$ cat config.mk
export PLATFORM = asap7
export DESIGN_NAME = pico_axi_addr_arbiter_flat
export DESIGN_NICKNAME = d
export VERILOG_FILES = /design/src/rtl/pico_axi_addr_arbiter_if.sv /design/src/rtl/pico_axi_addr_arbiter.sv /design/src/flat_wrapper.sv
export SDC_FILE = /design/constraint.sdc
export NUM_CORES = 1
export LEC_CHECK = 0
export ABC_CLOCK_PERIOD_IN_PS = 440
export BUFFER_PORTS_ARGS = -buffer_cell BUFx4_ASAP7_75t_R
export CAP_MARGIN = 0
export CORE_UTILIZATION = 45
export CORNER = TC
export CTS_CLUSTER_SIZE = 10
export DETAILED_ROUTE_END_ITERATION = 10
export PLACE_DENSITY = 0.79
export SYNTH_ARGS = -nofsm -noshare
export SYNTH_HDL_FRONTEND = slang
export SYNTH_SLANG_ARGS = --single-unit
$ cat constraint.sdc
# times in ps, capacitances in fF
create_clock -name clk -period 440 [get_ports clk]
set_input_delay 44 -clock clk [delete_from_list [all_inputs] [get_ports clk]]
set_output_delay 44 -clock clk [all_outputs]
set_load 2 [all_outputs]
$ cat src/rtl/pico_axi_addr_arbiter_if.sv
`default_nettype none
// ============================================================================
// Module      : pico_axi_addr_arbiter_if
// Description : Requester-side and MIG-side AXI address channel bundle for
//               the address arbiter.
// Revision    : 1.0 - initial release
// ============================================================================
interface pico_axi_addr_arbiter_if #(
    parameter int C_NUM_SLAVE_PORTS     = 4,
    parameter int C_AXI_SLAVE_ID_WIDTH  = 8,
    parameter int C_AXI_MASTER_ID_WIDTH = 10,
    parameter int C_AXI_ADDR_WIDTH      = 33
);
    // Requester side, port i occupies slice [i*W +: W] of each flattened field
    logic [C_NUM_SLAVE_PORTS-1:0]                        s_axi_valid;
    logic [C_NUM_SLAVE_PORTS-1:0]                        s_axi_ready;
    logic [C_NUM_SLAVE_PORTS*C_AXI_SLAVE_ID_WIDTH-1:0]   s_axi_id;
    logic [C_NUM_SLAVE_PORTS*C_AXI_ADDR_WIDTH-1:0]       s_axi_addr;
    logic [C_NUM_SLAVE_PORTS*8-1:0]                      s_axi_len;
    logic [C_NUM_SLAVE_PORTS*3-1:0]                      s_axi_size;
    logic [C_NUM_SLAVE_PORTS*2-1:0]                      s_axi_burst;

    // MIG side
    logic                                                m_axi_valid;
    logic                                                m_axi_ready;
    logic [C_AXI_MASTER_ID_WIDTH-1:0]                    m_axi_id;
    logic [C_AXI_ADDR_WIDTH-1:0]                         m_axi_addr;
    logic [7:0]                                          m_axi_len;
    logic [2:0]                                          m_axi_size;
    logic [1:0]                                          m_axi_burst;

    // Arbiter view: accepts requests, drives the MIG request
    modport master (
        input  s_axi_valid, s_axi_id, s_axi_addr, s_axi_len, s_axi_size, s_axi_burst,
        output s_axi_ready,
        output m_axi_valid, m_axi_id, m_axi_addr, m_axi_len, m_axi_size, m_axi_burst,
        input  m_axi_ready
    );

    // Environment view: requesters plus the MIG port
    modport slave (
        output s_axi_valid, s_axi_id, s_axi_addr, s_axi_len, s_axi_size, s_axi_burst,
        input  s_axi_ready,
        input  m_axi_valid, m_axi_id, m_axi_addr, m_axi_len, m_axi_size, m_axi_burst,
        output m_axi_ready
    );
endinterface
`default_nettype wire

$ cat src/rtl/pico_axi_addr_arbiter.sv
`default_nettype none
// ============================================================================
// Module      : pico_axi_addr_arbiter
// Description : Round-robin arbiter for one AXI address channel with a
//               registered output stage and an outstanding-transaction limit.
// Revision    : 1.0 - initial release
// ============================================================================
module pico_axi_addr_arbiter #(
    parameter int C_NUM_SLAVE_PORTS     = 4,
    parameter int C_AXI_SLAVE_ID_WIDTH  = 8,
    parameter int C_AXI_MASTER_ID_WIDTH = 10,
    parameter int C_AXI_ADDR_WIDTH      = 33,
    parameter int C_MAX_OUTSTANDING     = 16
) (
    input  wire                     clk,
    input  wire                     rst_n,
    pico_axi_addr_arbiter_if.master bus,
    input  wire                     resp_done,
    output logic [7:0]              outstanding
);

    localparam int         c_idx_w   = (C_NUM_SLAVE_PORTS > 1) ? $clog2(C_NUM_SLAVE_PORTS) : 1;
    localparam int         c_sid_w   = C_AXI_SLAVE_ID_WIDTH;
    localparam int         c_mid_w   = C_AXI_MASTER_ID_WIDTH;
    localparam int         c_addr_w  = C_AXI_ADDR_WIDTH;
    localparam logic [7:0] c_max_out = 8'(C_MAX_OUTSTANDING);

    typedef enum logic [0:0] {
        ST_EMPTY = 1'b0,
        ST_FULL  = 1'b1
    } state_t;

    state_t                        r_state;
    state_t                        w_state_nxt;
    logic [c_idx_w-1:0]            r_last_grant;
    logic [c_idx_w-1:0]            w_grant_idx;
    logic                          w_grant_vld;
    logic                          w_credit_ok;
    logic                          w_load_en;
    logic                          w_s_hs;
    logic                          w_resp_dec;
    logic [C_NUM_SLAVE_PORTS-1:0]  w_s_ready;
    logic [7:0]                    r_outstanding;
    logic [7:0]                    w_outstanding_nxt;

    logic [c_sid_w-1:0]            w_sel_id;
    logic [c_addr_w-1:0]           w_sel_addr;
    logic [7:0]                    w_sel_len;
    logic [2:0]                    w_sel_size;
    logic [1:0]                    w_sel_burst;

    logic [c_mid_w-1:0]            r_m_id;
    logic [c_addr_w-1:0]           r_m_addr;
    logic [7:0]                    r_m_len;
    logic [2:0]                    r_m_size;
    logic [1:0]                    r_m_burst;

    function automatic logic [c_idx_w-1:0] wrap_idx(input logic [c_idx_w-1:0] base, input int off);
        int sum;
        sum = int'(base) + off;
        return c_idx_w'(sum % C_NUM_SLAVE_PORTS);
    endfunction

    // Rotating priority: search starts one past the previous winner
    always_comb begin
        w_grant_vld = 1'b0;
        w_grant_idx = '0;
        for (int k = 1; k <= C_NUM_SLAVE_PORTS; k++) begin
            if (!w_grant_vld && bus.s_axi_valid[wrap_idx(r_last_grant, k)]) begin
                w_grant_vld = 1'b1;
                w_grant_idx = wrap_idx(r_last_grant, k);
            end
        end
    end

    // A completion in the same cycle frees the slot the new request needs
    assign w_credit_ok = (r_outstanding < c_max_out) || resp_done;
    assign w_load_en   = rst_n && ((r_state == ST_EMPTY) || bus.m_axi_ready) && w_credit_ok;
    assign w_s_hs      = w_load_en && w_grant_vld;

    always_comb begin
        w_s_ready = '0;
        for (int i = 0; i < C_NUM_SLAVE_PORTS; i++) begin
            if (w_s_hs && (w_grant_idx == c_idx_w'(i))) begin
                w_s_ready[i] = 1'b1;
            end
        end
    end

    assign bus.s_axi_ready = w_s_ready;

    assign w_sel_id    = bus.s_axi_id   [int'(w_grant_idx) * c_sid_w  +: c_sid_w];
    assign w_sel_addr  = bus.s_axi_addr [int'(w_grant_idx) * c_addr_w +: c_addr_w];
    assign w_sel_len   = bus.s_axi_len  [int'(w_grant_idx) * 8        +: 8];
    assign w_sel_size  = bus.s_axi_size [int'(w_grant_idx) * 3        +: 3];
    assign w_sel_burst = bus.s_axi_burst[int'(w_grant_idx) * 2        +: 2];

    always_comb begin
        w_state_nxt = r_state;
        case (r_state)
            ST_EMPTY: begin
                if (w_s_hs) begin
                    w_state_nxt = ST_FULL;
                end
            end
            ST_FULL: begin
                if (w_s_hs) begin
                    w_state_nxt = ST_FULL;
                end else if (bus.m_axi_ready) begin
                    w_state_nxt = ST_EMPTY;
                end
            end
            default: w_state_nxt = ST_EMPTY;
        endcase
    end

    always_ff @(posedge clk or negedge rst_n) begin
        if (!rst_n) begin
            r_state <= ST_EMPTY;
        end else begin
            r_state <= w_state_nxt;
        end
    end

    // A spurious completion with nothing outstanding is dropped
    assign w_resp_dec = resp_done && (r_outstanding != 8'd0);

    always_comb begin
        w_outstanding_nxt = r_outstanding;
        if (w_s_hs && !w_resp_dec) begin
            w_outstanding_nxt = r_outstanding + 8'd1;
        end else if (!w_s_hs && w_resp_dec) begin
            w_outstanding_nxt = r_outstanding - 8'd1;
        end
    end

    always_ff @(posedge clk or negedge rst_n) begin
        if (!rst_n) begin
            r_outstanding <= 8'd0;
            r_last_grant  <= c_idx_w'(C_NUM_SLAVE_PORTS - 1);
        end else begin
            r_outstanding <= w_outstanding_nxt;
            if (w_s_hs) begin
                r_last_grant <= w_grant_idx;
            end
        end
    end

    // Output fields only move on an accepted request, so a stalled beat stays stable
    always_ff @(posedge clk or negedge rst_n) begin
        if (!rst_n) begin
            r_m_id    <= '0;
            r_m_addr  <= '0;
            r_m_len   <= '0;
            r_m_size  <= '0;
            r_m_burst <= '0;
        end else if (w_s_hs) begin
            r_m_id    <= c_mid_w'({w_grant_idx, w_sel_id});
            r_m_addr  <= w_sel_addr;
            r_m_len   <= w_sel_len;
            r_m_size  <= w_sel_size;
            r_m_burst <= w_sel_burst;
        end
    end

    assign bus.m_axi_valid = (r_state == ST_FULL);
    assign bus.m_axi_id    = r_m_id;
    assign bus.m_axi_addr  = r_m_addr;
    assign bus.m_axi_len   = r_m_len;
    assign bus.m_axi_size  = r_m_size;
    assign bus.m_axi_burst = r_m_burst;
    assign outstanding     = r_outstanding;

endmodule
`default_nettype wire

$ cat src/flat_wrapper.sv
// flat-port wrapper written by rule: the top's interface ports become plain ports
module pico_axi_addr_arbiter_flat 
#(
    parameter int C_NUM_SLAVE_PORTS     = 4,
    parameter int C_AXI_SLAVE_ID_WIDTH  = 8,
    parameter int C_AXI_MASTER_ID_WIDTH = 10,
    parameter int C_AXI_ADDR_WIDTH      = 33,
    parameter int C_MAX_OUTSTANDING     = 16
)
  (clk, rst_n, resp_done, outstanding, bus_s_axi_valid, bus_s_axi_id, bus_s_axi_addr, bus_s_axi_len, bus_s_axi_size, bus_s_axi_burst, bus_s_axi_ready, bus_m_axi_valid, bus_m_axi_id, bus_m_axi_addr, bus_m_axi_len, bus_m_axi_size, bus_m_axi_burst, bus_m_axi_ready);
  pico_axi_addr_arbiter_if #(.C_NUM_SLAVE_PORTS(C_NUM_SLAVE_PORTS), .C_AXI_SLAVE_ID_WIDTH(C_AXI_SLAVE_ID_WIDTH), .C_AXI_MASTER_ID_WIDTH(C_AXI_MASTER_ID_WIDTH), .C_AXI_ADDR_WIDTH(C_AXI_ADDR_WIDTH)) bus_i ();
  input  wire clk;
  input  wire rst_n;
  input  wire resp_done;
  output logic [7:0] outstanding;
  input wire logic [$bits(bus_i.s_axi_valid)-1:0] bus_s_axi_valid;
  input wire logic [$bits(bus_i.s_axi_id)-1:0] bus_s_axi_id;
  input wire logic [$bits(bus_i.s_axi_addr)-1:0] bus_s_axi_addr;
  input wire logic [$bits(bus_i.s_axi_len)-1:0] bus_s_axi_len;
  input wire logic [$bits(bus_i.s_axi_size)-1:0] bus_s_axi_size;
  input wire logic [$bits(bus_i.s_axi_burst)-1:0] bus_s_axi_burst;
  output wire logic [$bits(bus_i.s_axi_ready)-1:0] bus_s_axi_ready;
  output wire logic [$bits(bus_i.m_axi_valid)-1:0] bus_m_axi_valid;
  output wire logic [$bits(bus_i.m_axi_id)-1:0] bus_m_axi_id;
  output wire logic [$bits(bus_i.m_axi_addr)-1:0] bus_m_axi_addr;
  output wire logic [$bits(bus_i.m_axi_len)-1:0] bus_m_axi_len;
  output wire logic [$bits(bus_i.m_axi_size)-1:0] bus_m_axi_size;
  output wire logic [$bits(bus_i.m_axi_burst)-1:0] bus_m_axi_burst;
  input wire logic [$bits(bus_i.m_axi_ready)-1:0] bus_m_axi_ready;
  assign bus_i.s_axi_valid = bus_s_axi_valid;
  assign bus_i.s_axi_id = bus_s_axi_id;
  assign bus_i.s_axi_addr = bus_s_axi_addr;
  assign bus_i.s_axi_len = bus_s_axi_len;
  assign bus_i.s_axi_size = bus_s_axi_size;
  assign bus_i.s_axi_burst = bus_s_axi_burst;
  assign bus_s_axi_ready = bus_i.s_axi_ready;
  assign bus_m_axi_valid = bus_i.m_axi_valid;
  assign bus_m_axi_id = bus_i.m_axi_id;
  assign bus_m_axi_addr = bus_i.m_axi_addr;
  assign bus_m_axi_len = bus_i.m_axi_len;
  assign bus_m_axi_size = bus_i.m_axi_size;
  assign bus_m_axi_burst = bus_i.m_axi_burst;
  assign bus_i.m_axi_ready = bus_m_axi_ready;
  pico_axi_addr_arbiter #(.C_NUM_SLAVE_PORTS(C_NUM_SLAVE_PORTS), .C_AXI_SLAVE_ID_WIDTH(C_AXI_SLAVE_ID_WIDTH), .C_AXI_MASTER_ID_WIDTH(C_AXI_MASTER_ID_WIDTH), .C_AXI_ADDR_WIDTH(C_AXI_ADDR_WIDTH), .C_MAX_OUTSTANDING(C_MAX_OUTSTANDING)) u_core (.clk(clk), .rst_n(rst_n), .bus(bus_i), .resp_done(resp_done), .outstanding(outstanding));
endmodule
== Yosys cells after proc, flatten, opt, wreduce, memory -nomap -nowiden ==
Cells that the tools add are included.

* Flip-flop bits (word level): 67
* Input port bits: 224
* Output and inout bits: 69
* Word-level logic and storage cells: 79

* $add $sub $neg: 6
* $mul: 2
* Order comparisons: 5
* Eq/ne operators: 3
* Shifts and indexed selects: 5
* Muxes and demuxes: 26
* Bitwise logic cells: 1
* Reduce and logical (&&, ||, !) cells: 23

{| class="wikitable"
|+ Operators by type and width
! kind !! number
|-
| $shiftx A132 B32 Y33 || 1
|-
| $shiftx A32 B6 Y8 || 2
|-
| $shiftx A12 B32 Y3 || 1
|-
| $mux W8 || 2
|-
| $mux W1 || 15
|-
| $logic_and A1 B1 Y1 || 13
|-
| $lt A2 B3 Y1 const B || 4
|-
| $add A8 B1 Y8 const B || 1
|-
| $bmux W1 S2 || 4
|-
| $lt A8 B5 Y1 const B || 1
|-
| $mul A2 B6 Y8 const B || 1
|-
| $mux W2 || 4
|-
| $reduce_bool A8 Y1 || 1
|-
| $shiftx A8 B4 Y2 || 1
|-
| $sub A8 B1 Y8 const B || 1
|-
| $logic_not A1 Y1 || 5
|-
| $add A2 B1 Y2 const B || 2
|-
| $add A2 B2 Y2 const B || 2
|-
| $eq A2 B2 Y1 const B || 2
|-
| $mul A2 B2 Y4 const B || 1
|-
| $eq A2 B1 Y1 const B || 1
|-
| $logic_not A2 Y1 || 1
|-
| $logic_or A1 B1 Y1 || 2
|-
| $pmux W1 S2 || 1
|-
| 2 further kinds || 2
|}

== Logic depth before layout (Yosys ltp) ==
Gate-level depths: netlist of the first run.

* Depth after elaboration: 18
* Gate-level depth with buffers: 12

== Worst setup path after synthesis of the first run ==
No wires, ideal clock.

* Path kind: flip-flop to flip-flop
* Start: reg u_core.r_outstanding[6] (netlist: u_core.outstanding[6])
* End: reg u_core.r_outstanding[4] (netlist: u_core.outstanding[4])
* Setup time: 18.8 ps
* Arrival time: 349.0 ps
* Required time: 421.2 ps
* Setup slack: 72.2 ps
* Stages on the path, launching flop included: 13
* Path buffers: 1
* Cells stage by stage: DFFASRHQNx1 -> AND4x1 -> OA211x2 -> BUFx6f -> NAND2x2 -> INVx5 -> FAx1 -> AND3x1 -> INVx1 -> AO21x1 -> OA21x2 -> AND2x2 -> XNOR2x2

* Word-level cells in the longest chain between the ends: 7
* Elaborated cells on any way between the ends: 12
* Those cells by class: 1 x order compare; 1 x mux; 10 x reduce/logical

{| class="wikitable"
|+ Ends and longest elaborated chain
! item !! line !! text
|-
| start, declared || pico_axi_addr_arbiter.sv:43 || <nowiki>logic [7:0] r_outstanding;</nowiki>
|-
| start signal, assigned || pico_axi_addr_arbiter.sv:142 || <nowiki>r_outstanding <= w_outstanding_nxt;</nowiki>
|-
| $lt A8 B5 Y1 || pico_axi_addr_arbiter.sv:77 || <nowiki>assign w_credit_ok = (r_outstanding < c_max_out) || resp_done;</nowiki>
|-
| $logic_or A1 B1 Y1 || pico_axi_addr_arbiter.sv:77 ||
|-
| $logic_and A1 B1 Y1 || pico_axi_addr_arbiter.sv:78 || <nowiki>assign w_load_en = rst_n && ((r_state == ST_EMPTY) || bus.m_axi_ready) && w_credit_ok;</nowiki>
|-
| $logic_and A1 B1 Y1 || pico_axi_addr_arbiter.sv:79 || <nowiki>assign w_s_hs = w_load_en && w_grant_vld;</nowiki>
|-
| $logic_not A1 Y1 || pico_axi_addr_arbiter.sv:132 || <nowiki>end else if (!w_s_hs && w_resp_dec) begin</nowiki>
|-
| $logic_and A1 B1 Y1 || pico_axi_addr_arbiter.sv:132 ||
|-
| $reduce_bool A2 Y1 (no line) || - ||
|}

Several ways; a longest one is shown, not always the timed one.
A chain may end at the register's enable or synchronous reset.

== Final worst setup path of the first run ==
* Start: reg u_core.r_last_grant[1]
* End: out bus_s_axi_ready[3]

* Word-level cells in the longest chain between the ends: 16
* Elaborated cells on any way between the ends: 30
* Those cells by class: 4 x add/sub; 1 x eq/ne; 17 x mux; 8 x reduce/logical

{| class="wikitable"
|+ Ends and longest elaborated chain
! item !! line !! text
|-
| start, declared || pico_axi_addr_arbiter.sv:35 || <nowiki>logic [c_idx_w-1:0] r_last_grant;</nowiki>
|-
| start signal, assigned || pico_axi_addr_arbiter.sv:140 || <nowiki>r_last_grant <= c_idx_w'(C_NUM_SLAVE_PORTS - 1);</nowiki>
|-
| start signal, assigned || pico_axi_addr_arbiter.sv:144 || <nowiki>r_last_grant <= w_grant_idx;</nowiki>
|-
| $add A2 B1 Y2 || pico_axi_addr_arbiter.sv:60 || <nowiki>sum = int'(base) + off;</nowiki>
|-
| $bmux W1 S2 || pico_axi_addr_arbiter.sv:69 || <nowiki>if (!w_grant_vld && bus.s_axi_valid[wrap_idx(r_last_grant, k)]) begin</nowiki>
|-
| $mux W1 (implied by the code) || pico_axi_addr_arbiter.sv:69 ||
|-
| $mux W1 || pico_axi_addr_arbiter.sv:69 ||
|-
| $logic_not A1 Y1 || pico_axi_addr_arbiter.sv:69 ||
|-
| $logic_and A1 B1 Y1 || pico_axi_addr_arbiter.sv:69 ||
|-
| $mux W1 || pico_axi_addr_arbiter.sv:69 ||
|-
| $logic_not A1 Y1 || pico_axi_addr_arbiter.sv:69 ||
|-
| $logic_and A1 B1 Y1 || pico_axi_addr_arbiter.sv:69 ||
|-
| $mux W1 || pico_axi_addr_arbiter.sv:69 ||
|-
| $logic_not A1 Y1 || pico_axi_addr_arbiter.sv:69 ||
|-
| $logic_and A1 B1 Y1 || pico_axi_addr_arbiter.sv:69 ||
|-
| $mux W2 / $mux W1 (equally long branches) || pico_axi_addr_arbiter.sv:69 ||
|-
| $eq A2 B2 Y1 / $logic_and A1 B1 Y1 (equally long branches) || pico_axi_addr_arbiter.sv:84, pico_axi_addr_arbiter.sv:79 ||
|-
| $logic_and A1 B1 Y1 * || pico_axi_addr_arbiter.sv:84 || <nowiki>if (w_s_hs && (w_grant_idx == c_idx_w'(i))) begin</nowiki>
|-
| $mux W1 * || pico_axi_addr_arbiter.sv:84 ||
|-
| end, declared || flat_wrapper.sv:22 || <nowiki>output wire logic [$bits(bus_i.s_axi_ready)-1:0] bus_s_axi_ready;</nowiki>
|}

Every way passes the cells marked *; elsewhere a longest branch is shown, timed or not. The select of a mux whose other input is x is not followed.

==> results by group, run 1 <==
Status
  – Run status: complete, no violations

Timing
  – Slew at the pin closest to its max-slew limit: 221 ps
  – Clock skew: 3.40 ps
  – Unrepaired setup endpoints after global routing: no
  – # setup viols final: 0
  – Final Cycle Share: 94.2%
  – Worst slew margin: 31.0%
  – FMAX: 2410 MHz
  – Hold Fails Final Rpt: 0
  – Tmin final: 415 ps
  – Final slew viol count: 0
  – Fin Setup TNS: 0 ps
  – Worst hold slack: 11.3 ps

Clocking
  – Clock Root Buffer: BUFx4
  – Clock H-tree levels: 3
  – Maximum root-to-sink buffer count: 2
  – CTS tree: built
  – Clock tree sinks: 67
  – Worst skew pair latency: 62 ps
  – Clock transition at path regs: 20 ps
  – Total CTS buffers: 9

Critical path
  – Crit path required time: 396 ps
  – Setup Crit Path Kind: reg -> out
  – WP data arrival: 371 ps
  – Worst setup SP type: flip-flop
  – Crit. End Element: primary output
  – Crit Path Max Fanout: 14

Yosys
  – Post-synthesis cell type count: 31
  – Post-synth top area cell: DFFASRHQNx1
  – Syn_area_per_cell: 0.125 um^2
  – Dominant synthesized flop cell: DFFASRHQNx1
  – Top-area cell type share of the netlist area: 36.0%
  – Cell Area, Synth: 70.6 um^2
  – Top-count cell post-synth: AND3x1
  – Post-synth ARST share: 100%
  – Top cells by instance count after synthesis: 110 x AND3x1, 73 x INVx1, 70 x OA21x2, 67 x DFFASRHQNx1, 51 x AO21x1
  – Sequential area share after synthesis: 36.0%
  – Syn Inst Count: 566
  – Synth warnings: 1
  – Synth top area cells: DFFASRHQNx1 36%, AND3x1 14%, OA21x2 10%, AO21x1 6.3%, AO32x1 5.8%
  – Register bit total from synthesis: 67

Floorplanning
  – Die width: 14.5 um
  – DIE HEIGHT: 14.5 um
  – Die area: 211 um^2
  – FP Rows: 46
  – Core Area: 155 um^2
  – Initial Utilization: 45.6%
  – Top-level I/O count: 293

Drt
  – Antenna Nets Post-Route: 0
  – Routed length on M3: 992 um
  – DR DRC count: 0
  – M4 wire length: 339 um
  – M2 Wirelength: 741 um
  – Drt wl/cell: 2.34 um
  – Final WL: 2.33 mm
  – Pre-antenna DRT Iters: 4
  – Via count: 7266
  – Drt initial violations: 266
  – Drt via density: 7.30
  – Top routing layer in use: M5

Min path
  – Worst Hold Class: in -> reg

Placement
  – Port Buffer Count: 292
  – Routability-driven placement congestion ratio: 0.580
  – DP HPWL: 1.80 mm
  – Dpl cells: 975

Run
  – Max-Cap Viols: 0

Cells and area
  – Syn-to-layout area delta: 48.8%
  – Ant diodes: 0
  – Fin nets: 1123
  – Fraction of layout cells with a size suffix above 1: 49.1%
  – Fillers: 859
  – Final Non-Filler Cells: 995

Power
  – Power Dens Cells: 9550 nW/um^2
  – VDD IR max: 2.24 mV
  – Leakage: 88.0 nW

Global routing
  – Vias in the first global route: 6991
  – Tot GR Track Use: 13.2%
  – Largest net degree at the start of global routing: 68
  – Grt total ovfl: 0
  – First-pass GRT wire length: 3.53 mm
==> state kept, by name (all words and copies together), names as in the netlist <==
name and flops:
u_core.bus.m_axi_burst 2, u_core.bus.m_axi_addr 33, u_core.bus.m_axi_id 10, u_core.bus.m_axi_len 8
u_core.bus.m_axi_size 3, u_core.bus.m_axi_valid 1, u_core.r_last_grant 2, u_core.outstanding 8
==> per-layer routing <==
layer | track usage, % | up-vias
M1 | - | 2651
M5 | 8.40 | 0
M6 | 0 | 0
M4 | 5.63 | 215
M2 | 27.8 | 3711
M7 | 0 | -
M3 | 23.8 | 689
==> per-stage QoR <==
stage	total power [mW]	util [%]	instance area, um^2	worst slack, ps
floorplan	0.668	-	73.5	72.2
global placement	0.867	66.5	103	63.2
detailed placement	0.874	66.5	103	51.6
CTS	1.00	67.6	105	4.16
global route	1.04	67.8	105	14.4
finish	1.00	67.8	105	25.3
==> worst max-delay path, cell delays in order, from the launching register on <==
cell and delay, ps:
DFFASRHQNx1 76, INVx1 31, AO21x1 29, AO32x1 45
NOR2x1 61, AND2x2 37, BUFx4 25
==> power by group <==
group | switching, mW | leakage (nW) | internal (mW)
sequential | 0.0344 | 11.7 | 0.264
combinational | 0.253 | 74.3 | 0.322
clock | 0.0630 | 2.07 | 0.0668
total | 0.351 | 88.0 | 0.653
==> placed cells by master, fill, tap and decap left out, types with 9 or more instances in the layout <==
master       synthesis  final
BUFx4                0    301
AND3x1             110    110
INVx1               73     73
OA21x2              70     70
DFFASRHQNx1         67     67
TIEHIx1              1     67
AO21x1              51     51
OR3x1               35     35
AO32x1              35     35
AO222x2             14     14
BUFx3                8     14
AND2x2              12     11
OA222x2              9      9
==> timing repair <==
| item | 4_1_cts | 5_1_grt |
|---|---|---|
| resized for setup | 0 | 1 |
| setup buffers | 0 | 3 |
| hold buffers | 1 | 0 |
| endpoints found under the setup margin | 0 | 3 |
| endpoints found under the hold margin | 1 | 0 |
==> area by class of cell <==
type	count	area [um^2]	area share, %
clock inverters	1	0.0729	0.0694
flip-flops and latches	67	25.4	24.2
clock buffers	15	1.66	1.58
tie cells	67	2.93	2.79
repair buffers	310	31.5	30.0
multi-input cells	368	37.5	35.6
well taps	92	2.68	2.55
inverters	75	3.35	3.19
==> cell families after synthesis <==
group / Yosys count / synth area share (%)
compound gates: 188 / 29.4
xor+xnor: 6 / 1.40
fa+ha+maj: 1 / 0.289
buf+inv: 130 / 11.0
flops: 67 / 36.0
other cells: 1 / 0.0619
simple gates: 173 / 21.8
==> path summary, 6_finish.rpt <==
check	start	to	slack, ps	cells past startpoint
setup reg to reg	u_core.outstanding[1]	u_core.outstanding[4]	43	11
hold / removal	bus_m_axi_ready	u_core.bus.m_axi_valid	11	3
hold reg to reg	u_core.bus.m_axi_valid	u_core.bus.m_axi_valid	60	1
setup / recovery	u_core.r_last_grant[1]	bus_s_axi_ready[3]	25	6
max in group asynchronous	rst_n	u_core.r_last_grant[0]	317	2
min in group asynchronous	rst_n	u_core.bus.m_axi_addr[18]	40	2
No activity file was read; power rests on OpenSTA's default activity.
==> run 2, diff against run 1 <==
Settings changed: ABC_AREA set to 1, PLACE_DENSITY 0.79 to 0.74.
==> run 2 against run 1 <==
The run now ends with setup timing unresolved; global-route usage is 1.8 points lower; power is 140% higher; synthesized cell count is 58% higher; core utilization is 4.4 points lower; wire length is 22% higher; critical path depth is 3 higher; largest power group unchanged; cell count is 36% higher; register-to-register slack worse by 32 ps.
==> results by group, run 2 <==
Status
  – Run status: finished with violations
  – Violated checks: setup timing

Cells and area
  – Final core utilization: 63.4%
  – Fraction of layout cells with a size suffix above 1: 30.4%
  – Area of the multi-input gates: 67.0 um^2
  – Largest register FFs: 33
  – Ant diodes: 0
  – Fin nets: 1466
  – Syn-to-layout area delta: 37.5%
  – Most common cell after layout, fill and taps aside: BUFx4
  – Fillers: 1271
  – Final Non-Filler Cells: 1355
  – Finished Cell Area: 142 um^2
  – Reg area: 25.4 um^2
  – Most frequent cells in the layout: 301 x BUFx4, 171 x NAND2x1, 146 x INVx1, 127 x AOI21x1, 92 x NOR2x1

Yosys
  – Post-synth ARST share: 100%
  – Synth top area cells: DFFASRHQNx1 25%, NAND2x1 15%, AOI21x1 14%, OAI21x1 8.3%, NAND3x1 8.2%
  – Post-synthesis cell type count: 24
  – Post-synth top area cell: DFFASRHQNx1
  – Sequential area share after synthesis: 24.5%
  – Combinational family with the most area after synthesis: simple AND/OR/NAND/NOR gates
  – Top cells by instance count after synthesis: 176 x NAND2x1, 150 x INVx1, 127 x AOI21x1, 92 x NOR2x1, 74 x OAI21x1
  – Syn_area_per_cell: 0.116 um^2
  – Top-area cell type share of the netlist area: 24.5%
  – Dominant synthesized flop cell: DFFASRHQNx1
  – Cell Area, Synth: 104 um^2
  – Simple-Gate Fraction of Synth Area: 38.7%
  – Syn Inst Count: 895
  – Complex-gate fraction of the synthesized area: 24.4%
  – Register bit total from synthesis: 67
  – Top-count cell post-synth: NAND2x1
  – XOR/XNOR Fraction of Synth Area: 1.08%
  – Adder-cell share of the synthesized area: 0.197%
  – Synth warnings: 1

Critical path
  – RR Startpoint: u_core.r_last_grant[0]
  – Setup Crit Path Kind: reg -> out
  – Crit. End Element: primary output
  – Crit path required time: 396 ps
  – Worst setup SP type: flip-flop
  – CP startpoint: u_core.r_last_grant[0]
  – WP data arrival: 404 ps
  – Crit Path Max Fanout: 73

Placement
  – DP HPWL: 2.07 mm
  – Dpl cells: 1321
  – Routability-driven placement congestion ratio: 0.544
  – Placed cell area: 138 um^2
  – Port Buffer Count: 292

Global routing
  – Grt total ovfl: 0
  – Tot GR Track Use: 11.5%
  – Vias in the first global route: 8383
  – First-pass GRT wire length: 4.35 mm
  – M3 usage: 20.9%
  – Grt M4 use: 3.59%
  – Global route hottest layer: M2
  – Largest net degree at the start of global routing: 100
  – GR Layer Usage M2: 25.0%

Timing
  – Worst slew margin: 28.7%
  – Final WS setup: -8.44 ps
  – Clock skew: 4.62 ps
  – FMAX: 2230 MHz
  – Final slew viol count: 0
  – # setup viols final: 1
  – Hold Fails Final Rpt: 0
  – Slew at the pin closest to its max-slew limit: 228 ps
  – Tmin final: 448 ps
  – Final Cycle Share: 102%

Drt
  – Drt via density: 6.59
  – DR DRC count: 0
  – Antenna Nets Post-Route: 0
  – Drt initial violations: 88
  – Pre-antenna DRT Iters: 3
  – Drt wl/cell: 2.09 um
  – Final WL: 2.84 mm
  – Via count: 8927

Clocking
  – Clock Root Buffer: BUFx4
  – Clock H-tree levels: 3
  – Maximum root-to-sink buffer count: 2
  – Worst skew pair latency: 63 ps
  – Total CTS buffers: 9
  – CTS tree: built
  – Clock tree sinks: 67
  – Clock transition at path regs: 23 ps

Floorplanning
  – Die width: 17.2 um
  – Die area: 295 um^2
  – Top-level I/O count: 293
  – Initial Utilization: 46.1%
  – Core Area: 225 um^2
  – FP Rows: 55
  – DIE HEIGHT: 17.2 um

Power
  – Leakage: 108 nW
  – VDD IR max: 6.88 mV
  – Power Dens Cells: 17100 nW/um^2

Min path
  – Worst Hold Class: in -> async

Run
  – Max-Cap Viols: 0
[run 2: kinds of logic after synthesis]
group	count (synthesis)
other	1
AO/OA/AOI/OAI	220
AND/OR/NAND/NOR	386
buffers and inverters	213
flip-flops	67
adder cells (fa/ha/maj)	1
XOR/XNOR	7
[run 2: critical path, stage by stage (launching register included)]
cell and delay (ps):
DFFASRHQNx1 72, BUFx3 28, INVx3 11, NAND2x1 10
NAND2x1 20, NOR2x1 22, AOI21x1 24, BUFx16f 32
AND3x1 46, BUFx4 27
[run 2: layout make-up]
type                       count  area share (%)
multi-input combinational    614            47.0
clock buffer                  15            1.30
sequential                    67            17.8
inverter                     151            4.70
timing repair buffer         331            24.8
tie                           67            2.06
tap                          110            2.25
[run 2: routing by layer]
| layer | share of wire, % | wire length [um] |
|---|---|---|
| M2 | 35 | 982 |
| M3 | 46 | 1300 |
| M4 | 9.8 | 277 |
| M5 | 9.5 | 270 |
| M6 | 0 | 0 |
| M7 | 0 | 0 |
[run 2: per-stage QoR]
step	power [mW]	setup WS, ps	hold slack [ps]	setup TNS, ps
6_report	2.44	-8.44	8.88	-8.44
3_5_place_dp	2.22	-1.55	42.7	-2.91
2_1_floorplan	1.86	41.9	17.3	0
4_1_cts	2.38	0.655	4.90	0
5_1_grt	2.54	-16.4	5.29	-17.2
3_3_place_gp	2.21	8.09	42.7	0
[run 2: repair_timing]
| action | 4_1_cts | 5_1_grt |
|---|---|---|
| setup buffers | 3 | 9 |
| endpoints found under the hold margin | 2 | 0 |
| hold buffers | 3 | 0 |
| resized for setup | 5 | 12 |
| gates cloned | 0 | 3 |
| pin swaps | 3 | 9 |
| endpoints found under the setup margin | 5 | 58 |
[run 2: power by group]
part / total [mW] / internal, mW / switching [mW]
Combinational: 1.93 / 0.756 / 1.17
Clock: 0.143 / 0.0771 / 0.0661
Sequential: 0.368 / 0.308 / 0.0603
Total: 2.44 / 1.14 / 1.30
[run 2: path summary, 6_finish.rpt]
path	to	slack, ps	cells past startpoint
max in group asynchronous	u_core.r_last_grant[1]	289	3
hold reg to reg	u_core.bus.m_axi_valid	64	1
min in group clk	u_core.bus.m_axi_valid	9	3
hold / removal	u_core.bus.m_axi_addr[12]	9	3
setup / recovery	bus_s_axi_ready[3]	-8	9
setup reg to reg	u_core.bus.m_axi_addr[8]	11	13
==> run 3, diff against run 2 <==
Settings changed: ABC_CLOCK_PERIOD_IN_PS 440 to 560.
Clock period 440 ps to 560 ps, I/O delays scaled along.
==> run 3 against run 2 <==
The flow now finishes without violations; worst hold slack worse by 4.8 ps; combinational power down 25%; via count is 2.2% lower.
==> results by group, run 3 (same netlist as run 2, synthesis figures left out) <==
Timing
  – Clock skew: 3.64 ps
  – Final slew viol count: 0
  – Fin Setup TNS: 0 ps
  – Worst slew margin: 10.1%
  – Tmin final: 520 ps
  – FMAX: 1920 MHz
  – Hold Fails Final Rpt: 0
  – # setup viols final: 0
  – Unrepaired setup endpoints after global routing: no
  – Final Cycle Share: 92.9%
  – Slew at the pin closest to its max-slew limit: 288 ps

Cells and area
  – Finished Cell Area: 138 um^2
  – Fillers: 1297
  – Fin nets: 1445
  – Most frequent cells in the layout: 301 x BUFx4, 176 x NAND2x1, 150 x INVx1, 127 x AOI21x1, 92 x NOR2x1
  – Final core utilization: 61.6%
  – Fraction of layout cells with a size suffix above 1: 28.5%
  – Final Non-Filler Cells: 1335
  – Ant diodes: 0
  – Largest register FFs: 33
  – Most common cell after layout, fill and taps aside: BUFx4
  – Syn-to-layout area delta: 33.7%

Drt
  – Drt initial violations: 118
  – Pre-antenna DRT Iters: 5
  – Drt via density: 6.54
  – DR DRC count: 0
  – Drt wl/cell: 2.08 um
  – Via count: 8728
  – Final WL: 2.77 mm
  – Antenna Nets Post-Route: 0

Critical path
  – Crit. End Element: primary output
  – Flop-to-flop setup slack: 57 ps
  – R2r worst-path depth: 14
  – RR Startpoint: u_core.r_last_grant[0]
  – Worst Setup EP: bus_s_axi_ready[3]
  – WP data arrival: 464 ps
  – CP startpoint: u_core.r_last_grant[0]
  – Crit path required time: 504 ps
  – FF-to-FF End: u_core.bus.m_axi_burst[0]
  – Setup Crit Path Kind: reg -> out
  – Crit Path Max Fanout: 12
  – Worst setup SP type: flip-flop

Run
  – Max-Cap Viols: 0

Power
  – VDD IR max: 6.58 mV
  – Total power: 1.83 mW
  – Leakage: 100 nW
  – Power Dens Cells: 13200 nW/um^2

Floorplanning
  – Die area: 295 um^2
  – FP Rows: 55
  – Initial Utilization: 46.1%
  – DIE HEIGHT: 17.2 um
  – Die width: 17.2 um
  – Top-level I/O count: 293
  – Core Area: 225 um^2

Placement
  – Routability-driven placement congestion ratio: 0.559
  – DP HPWL: 2.05 mm
  – Placed cell area: 137 um^2
  – Dpl cells: 1318
  – Port Buffer Count: 292

Global routing
  – Tot GR Track Use: 11.5%
  – Grt total ovfl: 0
  – First-pass GRT wire length: 4.34 mm
  – Largest net degree at the start of global routing: 100
  – Vias in the first global route: 8328

Clocking
  – Clock tree sinks: 67
  – Total CTS buffers: 9
  – CTS tree: built
  – Clock transition at path regs: 24 ps
  – Worst skew pair latency: 64 ps
  – Clock H-tree levels: 3
  – Maximum root-to-sink buffer count: 2
  – Post-CTS Resized: 0
  – Clock Root Buffer: BUFx4

Min path
  – Worst Hold Class: in -> async

Status
  – Run status: complete, no violations
[run 3: cell types whose count changed in the layout (fill, tap and decap cells not counted), sizes merged]
cell,change
BUF,-23
INV,+3
[run 3: worst min-delay path by stage]
stage / start / to / cells past startpoint
4_1_cts: rst_n / u_core.bus.m_axi_addr[12] / 2
3_3_place_gp: rst_n / u_core.bus.m_axi_addr[12] / 1
6_report: rst_n / u_core.bus.m_axi_addr[12] / 2
5_1_grt: rst_n / u_core.bus.m_axi_size[0] / 2
3_5_place_dp: rst_n / u_core.bus.m_axi_addr[12] / 1
2_1_floorplan: rst_n / u_core.r_last_grant[0] / 0
[run 3: power by group]
part           switching, mW  internal [mW]
Clock                 0.0551         0.0521
Sequential            0.0461          0.242
Combinational          0.897          0.538
[run 3: critical path, stage by stage (launching register included)]
cell and delay [ps]:
DFFASRHQNx1 57, BUFx3 35, INVx2 27, NAND2x1 27, AOI21x1 17, AOI21x1 34, NAND2x1 23, OAI21x1 21
INVx1 19, NAND2x1 63, AND3x1 43, BUFx4 27
[run 3: final cells by class]
type                    count  area (um^2)  share of cell area (%)
clock buffers              13         1.55                    1.12
clock inverters             3        0.233                   0.169
inverters                 151         6.62                    4.78
multi-input cells         614         66.7                    48.2
flip-flops and latches     67         25.4                    18.4
well taps                 110         3.21                    2.32
tie cells                  67         2.93                    2.12
repair buffers            310         31.8                    23.0
[run 3: repair_timing]
item,4_1_cts,5_1_grt
hold endpoints to repair,9,0
hold buffers,1,0
endpoints found under the setup margin,0,0
setup buffers,0,0
[run 3: stage by stage]
step / setup slack (ps) / hold slack [ps]
floorplan: 150 / 29.3
global placement: 85.7 / 60.8
detailed placement: 80.6 / 61.1
CTS: 36.3 / 1.90
global route: 14.6 / 1.10
finish: 39.7 / 4.06
[run 3: per-layer routing]
layer	track usage (%)	up-vias	wire [um]
M2	24.9	4558	962
M6	0	0	0
M4	4.07	222	282
M3	21.4	566	1280
M1	-	3382	-
M5	6.28	0	249
M7	0	-	0
